==> config.mk <==
export PLATFORM = asap7
export DESIGN_NAME = tns_rx_15
export DESIGN_NICKNAME = d
export VERILOG_FILES = /design/src/rtl/tns_pkg.sv /design/src/rtl/TNS_dec_15.sv /design/src/rtl/tns_rx_fifo2.sv /design/src/rtl/tns_rx_15.sv
export SDC_FILE = /design/constraint.sdc
export NUM_CORES = 1
export LEC_CHECK = 0
export BUFFER_PORTS_ARGS = -buffer_cell BUFx2_ASAP7_75t_R
export CORE_MARGIN = 1.2
export CORE_UTILIZATION = 45
export CORNER = TC
export CTS_CLUSTER_SIZE = 20
export DETAILED_ROUTE_END_ITERATION = 8
export GPL_TIMING_DRIVEN = 0
export HOLD_SLACK_MARGIN = 5.0
export PLACE_DENSITY = 0.62
export SLEW_MARGIN = 25
export SYNTH_ARGS = -nofsm -noshare
export SYNTH_HDL_FRONTEND = slang
export SYNTH_SLANG_ARGS = --single-unit
==> constraint.sdc <==
# times in ps, capacitances in fF
create_clock -name clock -period 1640 [get_ports clock]
set_input_delay 82 -clock clock [delete_from_list [all_inputs] [get_ports clock]]
set_output_delay 82 -clock clock [all_outputs]
set_load 1 [all_outputs]
==> src/rtl/tns_pkg.sv <==
// rtl/tns_pkg.sv - shared constants, word type and digit mapping for the 15-TSV TNS receive path
package tns_pkg;

    localparam int GROUPS  = 5;
    localparam int TSV_W   = 15;
    localparam int DATA_W  = 15;
    localparam int TNS06_C = 16807;

    localparam logic [2:0] PAT_RISE = 3'b100;
    localparam logic [2:0] PAT_FALL = 3'b011;

    typedef struct packed {
        logic [DATA_W-1:0] data;
        logic              viol;
        logic [GROUPS-1:0] viol_grp;
    } rx_word_t;

    // 011 and 100 both carry digit 3; the encoder picks whichever is legal for the group history
    function automatic logic [2:0] tns_digit(input logic [2:0] g);
        if (g == PAT_RISE)
            return 3'd3;
        else if (g < 3'd4)
            return g;
        else
            return g - 3'd1;
    endfunction

endpackage

==> src/rtl/TNS_dec_15.sv <==
// rtl/TNS_dec_15.sv - stateless decoder of a 15-TSV codeword into a radix-7 data word
module TNS_dec_15
    import tns_pkg::*;
(
    input  logic [TSV_W-1:0]  tsv,
    output logic [DATA_W-1:0] data
);

    logic [DATA_W-1:0] acc;

    always_comb begin
        acc = '0;
        for (int j = GROUPS - 1; j >= 0; j--) begin
            acc = acc * 15'd7 + {12'b0, tns_digit(tsv[3*j +: 3])};
        end
    end

    assign data = acc;

endmodule

==> src/rtl/tns_rx_fifo2.sv <==
// rtl/tns_rx_fifo2.sv - two-entry valid/ready buffer, generic over the stored word type
module tns_rx_fifo2 #(
    parameter type T = logic [7:0]
) (
    input  logic clock,
    input  logic reset,
    input  T     in_data,
    input  logic in_valid,
    output logic in_ready,
    output T     out_data,
    output logic out_valid,
    input  logic out_ready
);

    T           mem [2];
    logic       wr_ptr;
    logic       rd_ptr;
    logic [1:0] count;
    logic       push;
    logic       pop;

    assign out_valid = (count != 2'd0);
    assign out_data  = mem[rd_ptr];
    assign pop       = out_valid & out_ready;
    // a full buffer still accepts when the head leaves on the same edge
    assign in_ready  = (count != 2'd2) | out_ready;
    assign push      = in_valid & in_ready;

    always_ff @(posedge clock) begin
        if (reset) begin
            mem[0] <= '0;
            mem[1] <= '0;
            wr_ptr <= 1'b0;
            rd_ptr <= 1'b0;
            count  <= 2'd0;
        end else begin
            if (push) begin
                mem[wr_ptr] <= in_data;
                wr_ptr      <= ~wr_ptr;
            end
            if (pop)
                rd_ptr <= ~rd_ptr;
            case ({push, pop})
                2'b10:   count <= count + 2'd1;
                2'b01:   count <= count - 2'd1;
                default: count <= count;
            endcase
        end
    end

endmodule

==> src/rtl/tns_rx_15.sv <==
// rtl/tns_rx_15.sv - TNS link receiver: capture, 3C1S rule check, decode, buffered output
module tns_rx_15
    import tns_pkg::*;
#(
    parameter int CNT_W = 16
) (
    input  logic              clock,
    input  logic              reset,
    input  logic [TSV_W-1:0]  tsv_in,
    input  logic              tsv_valid,
    input  logic              clr_count,
    output logic [DATA_W-1:0] out_data,
    output logic              out_viol,
    output logic [GROUPS-1:0] out_viol_grp,
    output logic              out_valid,
    input  logic              out_ready,
    output logic [CNT_W-1:0]  viol_count,
    output logic              overflow
);

    logic [GROUPS-1:0] hist;
    logic [GROUPS-1:0] s1_hist;
    logic [TSV_W-1:0]  s1_tsv;
    logic              s1_valid;
    logic [GROUPS-1:0] viol_grp;
    logic              viol;
    logic [DATA_W-1:0] dec_data;
    rx_word_t          s2_word;
    rx_word_t          out_word;
    logic              fifo_ready;

    // hist follows the wire regardless of whether the buffer can take the word
    always_ff @(posedge clock) begin
        if (reset) begin
            hist     <= '0;
            s1_hist  <= '0;
            s1_tsv   <= '0;
            s1_valid <= 1'b0;
        end else begin
            s1_valid <= tsv_valid;
            if (tsv_valid) begin
                s1_tsv  <= tsv_in;
                s1_hist <= hist;
                for (int j = 0; j < GROUPS; j++)
                    hist[j] <= tsv_in[3*j+2];
            end
        end
    end

    always_comb begin
        viol_grp = '0;
        for (int j = 0; j < GROUPS; j++) begin
            viol_grp[j] = ((s1_tsv[3*j +: 3] == PAT_RISE) && !s1_hist[j]) ||
                          ((s1_tsv[3*j +: 3] == PAT_FALL) &&  s1_hist[j]);
        end
        viol = |viol_grp;
    end

    TNS_dec_15 u_dec (
        .tsv  (s1_tsv),
        .data (dec_data)
    );

    assign s2_word = '{data: dec_data, viol: viol, viol_grp: viol_grp};

    tns_rx_fifo2 #(.T(rx_word_t)) u_fifo (
        .clock     (clock),
        .reset     (reset),
        .in_data   (s2_word),
        .in_valid  (s1_valid),
        .in_ready  (fifo_ready),
        .out_data  (out_word),
        .out_valid (out_valid),
        .out_ready (out_ready)
    );

    assign out_data     = out_word.data;
    assign out_viol     = out_word.viol;
    assign out_viol_grp = out_word.viol_grp;

    always_ff @(posedge clock) begin
        if (reset || clr_count) begin
            viol_count <= '0;
            overflow   <= 1'b0;
        end else begin
            if (s1_valid && viol && (viol_count != '1))
                viol_count <= viol_count + CNT_W'(1);
            if (s1_valid && !fifo_ready)
                overflow <= 1'b1;
        end
    end

endmodule

==> results of run 1 <==
==> synthesized netlist by cell type (all sizes together) (24+ instances only) <==
cell type	count
AND2	36
OA21	60
BUF	41
NAND2	72
OR3	61
INV	105
OA211	32
AND3	30
AO21	44
XNOR2	59
OAI21	32
OR2	27
XOR2	25
FA	24
DFFHQN	85
==> per-layer routing <==
metal | GRT usage | vias up | part of all wire | wire length [µm]
M1 | - | 3040 | - | -
M2 | 0.1763 | 4041 | 0.44 | 836
M3 | 0.1460 | 239 | 0.49 | 925
M4 | 0.01104 | 42 | 0.044 | 84
M5 | 0.01715 | 0 | 0.023 | 43
M6 | 0 | 0 | 0 | 0
M7 | 0 | - | 0 | 0
==> flip-flops by register name, summed over array words and instances (netlist names), named ones only <==
register	flops
hist	5
overflow	1
s1_hist	5
s1_tsv	10
s1_valid	1
u_fifo.count	2
u_fifo.mem	42
u_fifo.rd_ptr	1
u_fifo.wr_ptr	1
viol_count	16
==> cell usage in the layout (no fill, tap or decap), drive strengths merged, types with 27 or more instances in the layout <==
cell type,Yosys,layout
BUF,41,111
INV,105,108
DFFHQN,85,85
NAND2,72,72
OR3,61,61
OA21,60,60
XNOR2,59,59
AO21,44,44
AND2,36,36
OA211,32,32
OAI21,32,32
AND3,30,30
OR2,27,27
==> worst max-delay path, delay by kind of cell, from the launching register on <==
kind,cells,cell delay [ps]
buf+inv,11,309
fa+ha+maj,10,595
compound gates,9,189
simple gates,6,181
flops,1,58
xor+xnor,3,118
==> final timing paths <==
kind,from,end,slack (ps),cells after the start
setup / recovery,s1_tsv[13]$_SDFFE_PP0P_,u_fifo.mem[0][18]$_SDFFCE_PN0P_,174,39
hold / removal,clr_count,viol_count[15]$_SDFFE_PP0P_,22,2
setup reg to reg,s1_tsv[13]$_SDFFE_PP0P_,u_fifo.mem[0][18]$_SDFFCE_PN0P_,174,39
hold reg to reg,u_fifo.mem[0][15]$_SDFFCE_PN0P_,u_fifo.mem[0][15]$_SDFFCE_PN0P_,53,1
==> kinds of logic after synthesis <==
family,share of synthesized area
flip-flops,0.2345
XOR/XNOR,0.1282
AND/OR/NAND/NOR,0.2410
buffers and inverters,0.07546
AO/OA/AOI/OAI,0.2584
adder cells (fa/ha/maj),0.06249
==> cell type report <==
| type | count | share of cell area |
|---|---|---|
| inverter | 105 | 0.04031 |
| buffer | 41 | 0.02838 |
| multi-input combinational | 633 | 0.6281 |
| timing repair buffer | 61 | 0.03880 |
| sequential | 85 | 0.2135 |
| clock inverter | 7 | 0.01494 |
| tap | 112 | 0.02813 |
| clock buffer | 9 | 0.007911 |
==> stage by stage <==
step	std cells	instance area (µm²)	hold slack (ps)	utilization
after global routing	1053	116.1	18.41	0.5025
after CTS	1049	115.8	19.00	0.5010
final	1053	116.1	21.91	0.5025
after detailed placement	1033	113.1	54.37	0.4895
after floorplan	864	105.7	52.72	-
after global placement	1033	113.1	53.78	0.4895
==> impl_results.md, run 1 <==
- Status: finished, final reports clean
- Main synth FF type: DFFHQNx1
- CTS Buffer Depth: 2
- HPWL after DPL: 1503 µm
- Sequential area share after synthesis: 0.2345
- # hold bufs at CTS: 0
- Critical Path Max Stage Delay: 90 ps
- FILL cells: 1,288
- Ys Warns: 1
- Largest net degree at the start of global routing: 20
- Multi-input gate area: 72.93 µm²
- WP data arrival: 1530 ps
- Vias in the first global route: 6,724
- CTS resizes: 0
- Final nets: 980
- 1st-iter DRT viols: 131
- Vias: 7,362
- CP Capture Type: flip-flop
- Total GRT Usage: 0.07241
- Area share of the largest cell type after synthesis: 0.2345
- Yosys cell types: 44
- Share of post-route cells with drive strength above 1: 0.4134
- Most common cell on crit path: FAx1
- RSZ-0062 raised after global routing: false
- Hold Fails Final Rpt: 0
- Die X: 17.73 µm
- Max Clock Skew: 6.741 ps
- Initial Util: 0.4574
- Ant. Diodes: 0
- Worst Tran Pin Value: 138.1 ps
- Post-route DRC violation count: 0
- Period utilization: 0.8940
- Routability congestion estimate: 0.5404
- Max Cap Viol: 0
- Critical Path Source Type: flip-flop
- CORE AREA: 231.1 µm²
- Io pins: 59
- H-tree Lvls: 3
- Antenna Nets Post-Route: 0
- Post-Route WL: 1890 µm
- Area of the die: 314.2 µm²
- CP Class: reg -> reg
- Top post-synthesis cells by area: DFFHQNx1 (23%), XNOR2x2 (8.3%), NAND2x1 (6.0%), OA21x2 (5.8%), OR3x1 (5.0%)
- Post-synth net total: 908
- Worst rel slew slack: 0.5685
- Final setup viols: 0
- CTS Buf Count: 9
- Slowest stage cell on the critical path: FAx1
- Post-CTS Setup Inserts: 0
- Register area: 24.79 µm²
- FMAX: 682.0 MHz
- CP Max Fanout: 10
- Syn Inst Count: 864
- CTS clk-pin slew, worst paths: 36 ps
- Worst hold-check path type: in -> reg
- Wire per inst: 1.795 µm
- Number of port buffers: 57
- Congestion Overflow GR: 0
- Final worst slack: 173.8 ps
- Drt first pass iters: 3
- Worst slack at placement: 46.55 ps
- Die H: 17.73 µm
- Flops & latches, synth: 85
- Final TNS setup: 0 ps
- Synth Cell Area: 105.7 µm²
- Minimum period implied by the final worst setup slack: 1466 ps
- CTS tree: done
- Layout area overhead: 9.864%
- Share of synthesized registers carrying an async set or reset: 0
- Routed vias/inst: 6.991
- Syn Area/Cell: 0.1223 µm²
- Clk sinks: 85
- Rows: 56
- Root Buffer: BUFx4
- First-pass GRT wire length: 3116 µm
- Worst-Skew Late Latency: 69 ps
- Synth area leader: DFFHQNx1
- Worst endpoint required time: 1704 ps
- Pins Over Slew Limit: 0
Power of run 1 is not shown: default switching activity piles up to over one toggle a cycle in this logic, so the estimate is an artifact.
==> run 2, diff against run 1 <==
Clock period 1640 ps to 1730 ps, I/O delays scaled along.
==> run 2 against run 1 <==
First-iteration DRC count increased by 21%. Critical path depth decreased by 2. Sequential share of layout area increased by 0.065 points. Final cell count decreased by 0.38%. Via count decreased by 0.20%. Largest cell class unchanged. Die area unchanged. Maximum frequency decreased by 8.4%. Core utilization decreased by 0.15 points.
==> impl_results.md, run 2 (synthesis results as in run 1) <==
- Status: finished, final reports clean
- Worst path top cell family by delay: adder cells
- CTS clk-pin slew, worst paths: 36 ps (about the same)
- Post-route DRC violation count: 0 (unchanged)
- Period utilization: 0.9248 (+0.03079)
- Max reg flops: 42 (unchanged)
- 1st-iter DRT viols: 158 (+21%)
- Dpl cells: 1,033 (unchanged)
- M4 GRT Util: 0.01104 (unchanged)
- Max Clock Skew: 6.585 ps (-0.1565 ps)
- Wire per inst: 1.806 µm (+0.65%)
- Vias: 7,347 (-0.20%)
- Most common cell on crit path: FAx1
- Worst rel slew slack: 0.5435 (-0.02500)
- Flop2flop setup slack: 130 ps (-44 ps)
- Max Cap Viol: 0 (unchanged)
- CTS Buf Count: 9 (unchanged)
- Final setup viols: 0 (unchanged)
- Antenna Nets Post-Route: 0 (unchanged)
- CORE AREA: 231.1 µm² (unchanged)
- Hold Fails Final Rpt: 0 (unchanged)
- Die H: 17.73 µm (unchanged)
- # hold bufs at CTS: 0 (unchanged)
- Slowest stage cell on the critical path: FAx1
- Worst Hold Depth: 2 (unchanged)
- M2 usage: 0.1763 (unchanged)
- Critical Path Source Type: flip-flop
- Worst path bufs/invs: 9 (-2)
- Worst endpoint required time: 1794 ps (+90 ps)
- Final nets: 976 (-0.41%)
- Post-Route WL: 1895 µm (+0.26%)
- Worst-Skew Late Latency: 69 ps (about the same)
- CTS resizes: 0 (unchanged)
- Hold Crit Start: clr_count
- Number of port buffers: 57 (unchanged)
- Total GRT Usage: 0.07241 (unchanged)
- Congestion Overflow GR: 0 (unchanged)
- Clk sinks: 85 (unchanged)
- Minimum period implied by the final worst setup slack: 1600 ps (+133.7 ps)
- Critical R2R Capture: u_fifo.mem[0][18]$_SDFFCE_PN0P_
- CP Max Fanout: 10 (unchanged)
- Worst r2r src: s1_tsv[13]$_SDFFE_PP0P_
- H-tree Lvls: 3 (unchanged)
- Top reg by flops: u_fifo.mem
- WP data arrival: 1664 ps (+134 ps)
- CP Class: reg -> reg
- Drt first pass iters: 3 (unchanged)
- Initial Util: 0.4574 (unchanged)
- Layout area overhead: 9.533%
- Routed vias/inst: 7.004 (+0.18%)
- Rows: 56 (unchanged)
- Util after Layout: 0.5010 (-0.001514)
- Hold path endpoint: viol_count[15]$_SDFFE_PP0P_
- DP Area: 113.1 µm² (unchanged)
- GR peak layer: M2
- Io pins: 59 (unchanged)
- CTS tree: done
- M3 Use GR: 0.1460 (unchanged)
- FMAX: 625.0 MHz (-8.4%)
- Largest net degree at the start of global routing: 20 (unchanged)
- Worst Tran Pin Value: 146.1 ps (+7.999 ps)
- CTS Buffer Depth: 2 (unchanged)
- Post-route cell area: 115.8 µm² (-0.30%)
- Die X: 17.73 µm (unchanged)
- Pins Over Slew Limit: 0 (unchanged)
- Vias in the first global route: 6,724 (unchanged)
- Root Buffer: BUFx4
- Worst hold-check path type: in -> reg
- Commonest non-fill, non-tap cell in the layout: INVx1
- RSZ-0062 raised after global routing: false
- Path depth of the worst reg2reg path: 37 (-5.1%)
- Most frequent cells in the layout: INVx1 (101), BUFx2 (91), DFFHQNx1 (85)
- Post-CTS Setup Inserts: 0 (unchanged)
- Routability congestion estimate: 0.5404 (unchanged)
- First-pass GRT wire length: 3116 µm (unchanged)
- Area of the die: 314.2 µm² (unchanged)
- Share of post-route cells with drive strength above 1: 0.4109 (-0.002504)
- CP Capture Type: flip-flop
- Critical Path Max Stage Delay: 133 ps (+43 ps)
- HPWL after DPL: 1503 µm (unchanged)
- Final Non-Filler Cells: 1,049 (-0.38%)
- Ant. Diodes: 0 (unchanged)
- Largest regs: u_fifo.mem (42), viol_count (16), s1_tsv (10)
- Final TNS setup: 0 ps (unchanged)
==> run 2: changes by cell type in the layout (fill, tap and decap cells not counted), sizes merged <==
cell and change:
BUF -4
==> run 2: layout make-up <==
class,count,area [µm²]
multi-input cells,633,72.93
clock inverters,7,1.735
repair buffers,57,4.155
inverters,105,4.680
plain buffers,41,3.295
flip-flops and latches,85,24.79
well taps,112,3.266
clock buffers,9,0.9185
fillers,1286,115.3
==> run 2: routing by layer <==
layer	routed length, µm	vias to the layer above	share of wire
M1	-	3033	-
M2	834	4047	0.44
M3	927	227	0.49
M4	90	40	0.047
M5	43	0	0.023
M6	0	0	0
M7	0	-	0
==> run 2: worst max-delay path by stage <==
| stage | startpoint | end | cells after the start |
|---|---|---|---|
| after CTS | s1_tsv[13]$_SDFFE_PP0P_ | u_fifo.mem[0][18]$_SDFFCE_PN0P_ | 37 |
| after global placement | s1_tsv[13]$_SDFFE_PP0P_ | u_fifo.mem[0][18]$_SDFFCE_PN0P_ | 37 |
| after detailed placement | s1_tsv[13]$_SDFFE_PP0P_ | u_fifo.mem[0][18]$_SDFFCE_PN0P_ | 37 |
| final | s1_tsv[13]$_SDFFE_PP0P_ | u_fifo.mem[0][18]$_SDFFCE_PN0P_ | 37 |
| after floorplan | s1_tsv[13]$_SDFFE_PP0P_ | u_fifo.mem[0][18]$_SDFFCE_PN0P_ | 37 |
| after global routing | s1_tsv[13]$_SDFFE_PP0P_ | u_fifo.mem[0][18]$_SDFFCE_PN0P_ | 37 |
==> run 2: through the flow <==
step | hold slack [ps] | worst slack, ps
2_1_floorplan | 52.72 | 283.9
3_3_place_gp | 53.78 | 137.1
4_1_cts | 23.50 | 127.1
6_report | 26.49 | 130.1
5_1_grt | 22.91 | 49.84
3_5_place_dp | 54.37 | 136.6
Power of run 2 is left out for the same reason.
==> run 3, diff against run 2 <==
Settings changed: BUFFER_PORTS_ARGS -buffer_cell BUFx2_ASAP7_75t_R to not set, DONT_BUFFER_PORTS set to 1, PLACE_DENSITY 0.62 to 0.6.
Clock period 1730 ps to 1864 ps, I/O delays scaled along.
==> run 3 against run 2 <==
Die area unchanged. Sequential share of layout area increased by 0.73 points. Setup slack improved by 140 ps. First-iteration DRC count decreased by 11%. Via count decreased by 2.8%. Critical path type unchanged.
==> impl_results.md, run 3 (synthesis results as in run 1) <==
- Final nets: 919 (-5.8%)
- Io pins: 59 (unchanged)
- Largest regs: u_fifo.mem (42), viol_count (16), s1_tsv (10)
- Total GRT Usage: 0.07323 (+0.0008162)
- Flop2flop setup slack: 271 ps (+141 ps)
- WP data arrival: 1653 ps (-10 ps)
- CP Max Fanout: 10 (unchanged)
- Drt first pass iters: 4 (+1)
- Worst rel slew slack: 0.5372 (-0.006301)
- Final TNS setup: 0 ps (unchanged)
- Die X: 17.73 µm (unchanged)
- Critical Path Max Stage Delay: 131 ps (-2 ps)
- Post-route cell area: 111.9 µm² (-3.3%)
- Register area: 24.79 µm² (unchanged)
- Wire per inst: 1.916 µm (+6.1%)
- HPWL after DPL: 1513 µm (+0.65%)
- Multi-input gate area: 72.93 µm² (unchanged)
- Worst Hold Depth: 1 (-1)
- Post-route DRC violation count: 0 (unchanged)
- Layout area overhead: 5.905%
- Worst-Skew Late Latency: 67 ps (-2 ps)
- FMAX: 627.8 MHz (+0.45%)
- Status: finished, final reports clean
- Share of post-route cells with drive strength above 1: 0.3727 (-0.03816)
- Area of the die: 314.2 µm² (unchanged)
- Crit path from: s1_tsv[13]$_SDFFE_PP0P_
- Number of port buffers: 0 (-100%)
- Hold Fails Final Rpt: 0 (unchanged)
- Worst endpoint required time: 1924 ps (+131 ps)
- Routability congestion estimate: 0.5394 (-0.19%)
- Most frequent cells in the layout: INVx1 (101), DFFHQNx1 (85), NAND2x1 (72)
- Post-CTS Setup Inserts: 0 (unchanged)
- CTS tree: done
- CTS resizes: 0 (unchanged)
- Rows: 56 (unchanged)
- # hold bufs at CTS: 0 (unchanged)
- Root Buffer: BUFx4
- Period utilization: 0.8545 (-0.07031)
- Vias: 7,143 (-2.8%)
- CP Capture Point: u_fifo.mem[0][18]$_SDFFCE_PN0P_
- Vias in the first global route: 6,726 (+0.030%)
- M2 usage: 0.1754 (-0.0009312)
- Initial Util: 0.4574 (unchanged)
- Pins Over Slew Limit: 0 (unchanged)
- Final setup viols: 0 (unchanged)
- Commonest non-fill, non-tap cell in the layout: INVx1
- Post-Route WL: 1901 µm (+0.32%)
- Clk sinks: 85 (unchanged)
- Largest net degree at the start of global routing: 16 (-20%)
- Worst Tran Pin Value: 148.1 ps (+2.016 ps)
- Max Clock Skew: 5.241 ps (-1.344 ps)
- Max Cap Viol: 0 (unchanged)
- Worst hold-check path type: in -> reg
- Ant. Diodes: 0 (unchanged)
- DP Area: 109.0 µm² (-3.7%)
- CTS Buf Count: 9 (unchanged)
- Critical Path Source Type: flip-flop
- CORE AREA: 231.1 µm² (unchanged)
- CP Class: reg -> reg
- CP Capture Type: flip-flop
- Congestion Overflow GR: 0 (unchanged)
- H-tree Lvls: 3 (unchanged)
- Minimum period implied by the final worst setup slack: 1593 ps (-7.131 ps)
- Critical R2R Capture: u_fifo.mem[0][18]$_SDFFCE_PN0P_
- Die H: 17.73 µm (unchanged)
- Slowest stage cell on the critical path: FAx1
- RSZ-0062 raised after global routing: false
- M3 Use GR: 0.1479 (+0.001975)
- CTS Buffer Depth: 2 (unchanged)
- FILL cells: 1,292 (+0.47%)
- GR peak layer: M2
- Top reg by flops: u_fifo.mem
- CTS clk-pin slew, worst paths: 30 ps (-5 ps)
- Max reg flops: 42 (unchanged)
- Antenna Nets Post-Route: 0 (unchanged)
- Most common cell on crit path: FAx1
- Worst r2r src: s1_tsv[13]$_SDFFE_PP0P_
- Routed vias/inst: 7.201 (+2.8%)
- Path depth of the worst reg2reg path: 37 (unchanged)
- M4 GRT Util: 0.01006 (-0.0009815)
- First-pass GRT wire length: 3140 µm (+0.77%)
- 1st-iter DRT viols: 140 (-11%)
## run 3: worst max-delay path, delay by kind of cell, from the launching register on
| family | cells | cell delay [ps] |
|---|---|---|
| AND/OR/NAND/NOR | 6 | 180 |
| XOR/XNOR | 3 | 144 |
| buffers and inverters | 9 | 300 |
| AO/OA/AOI/OAI | 9 | 188 |
| flip-flops | 1 | 57 |
| adder cells (fa/ha/maj) | 10 | 708 |
## run 3: worst min-delay path by stage
stage / slack, ps / to / start
global placement: 54 / u_fifo.mem[0][14]$_SDFFCE_PN0P_ / u_fifo.mem[0][14]$_SDFFCE_PN0P_
finish: 17 / viol_count[15]$_SDFFE_PP0P_ / clr_count
global route: 13 / viol_count[15]$_SDFFE_PP0P_ / clr_count
CTS: 14 / viol_count[15]$_SDFFE_PP0P_ / clr_count
detailed placement: 54 / u_fifo.mem[0][13]$_SDFFCE_PN0P_ / u_fifo.mem[0][13]$_SDFFCE_PN0P_
floorplan: 53 / u_fifo.mem[0][13]$_SDFFCE_PN0P_ / u_fifo.mem[0][13]$_SDFFCE_PN0P_
## run 3: cell type report
type,count,share of cell area
clock buffers,14,0.02240
well taps,112,0.02918
clock inverters,2,0.004168
inverters,105,0.04181
flip-flops and latches,85,0.2214
multi-input cells,633,0.6516
plain buffers,41,0.02944
## run 3: per-stage QoR
step / instances / util / worst slack [ps] / hold slack [ps]
floorplan: 864 / - / 417.9 / 52.72
CTS: 992 / 0.4844 / 259.7 / 13.95
global placement: 976 / 0.4715 / 279.6 / 53.85
finish: 992 / 0.4844 / 271.2 / 16.75
detailed placement: 976 / 0.4715 / 270.3 / 54.31
global route: 992 / 0.4844 / 182.1 / 12.83
## run 3: per-layer routing
metal	vias up	share of wire	wire, µm
M3	206	0.49	928
M4	50	0.045	85
M6	0	0	0
M2	3967	0.44	828
M5	0	0.031	59
M1	2920	-	-
M7	-	0	0
Power of run 3 is left out for the same reason.
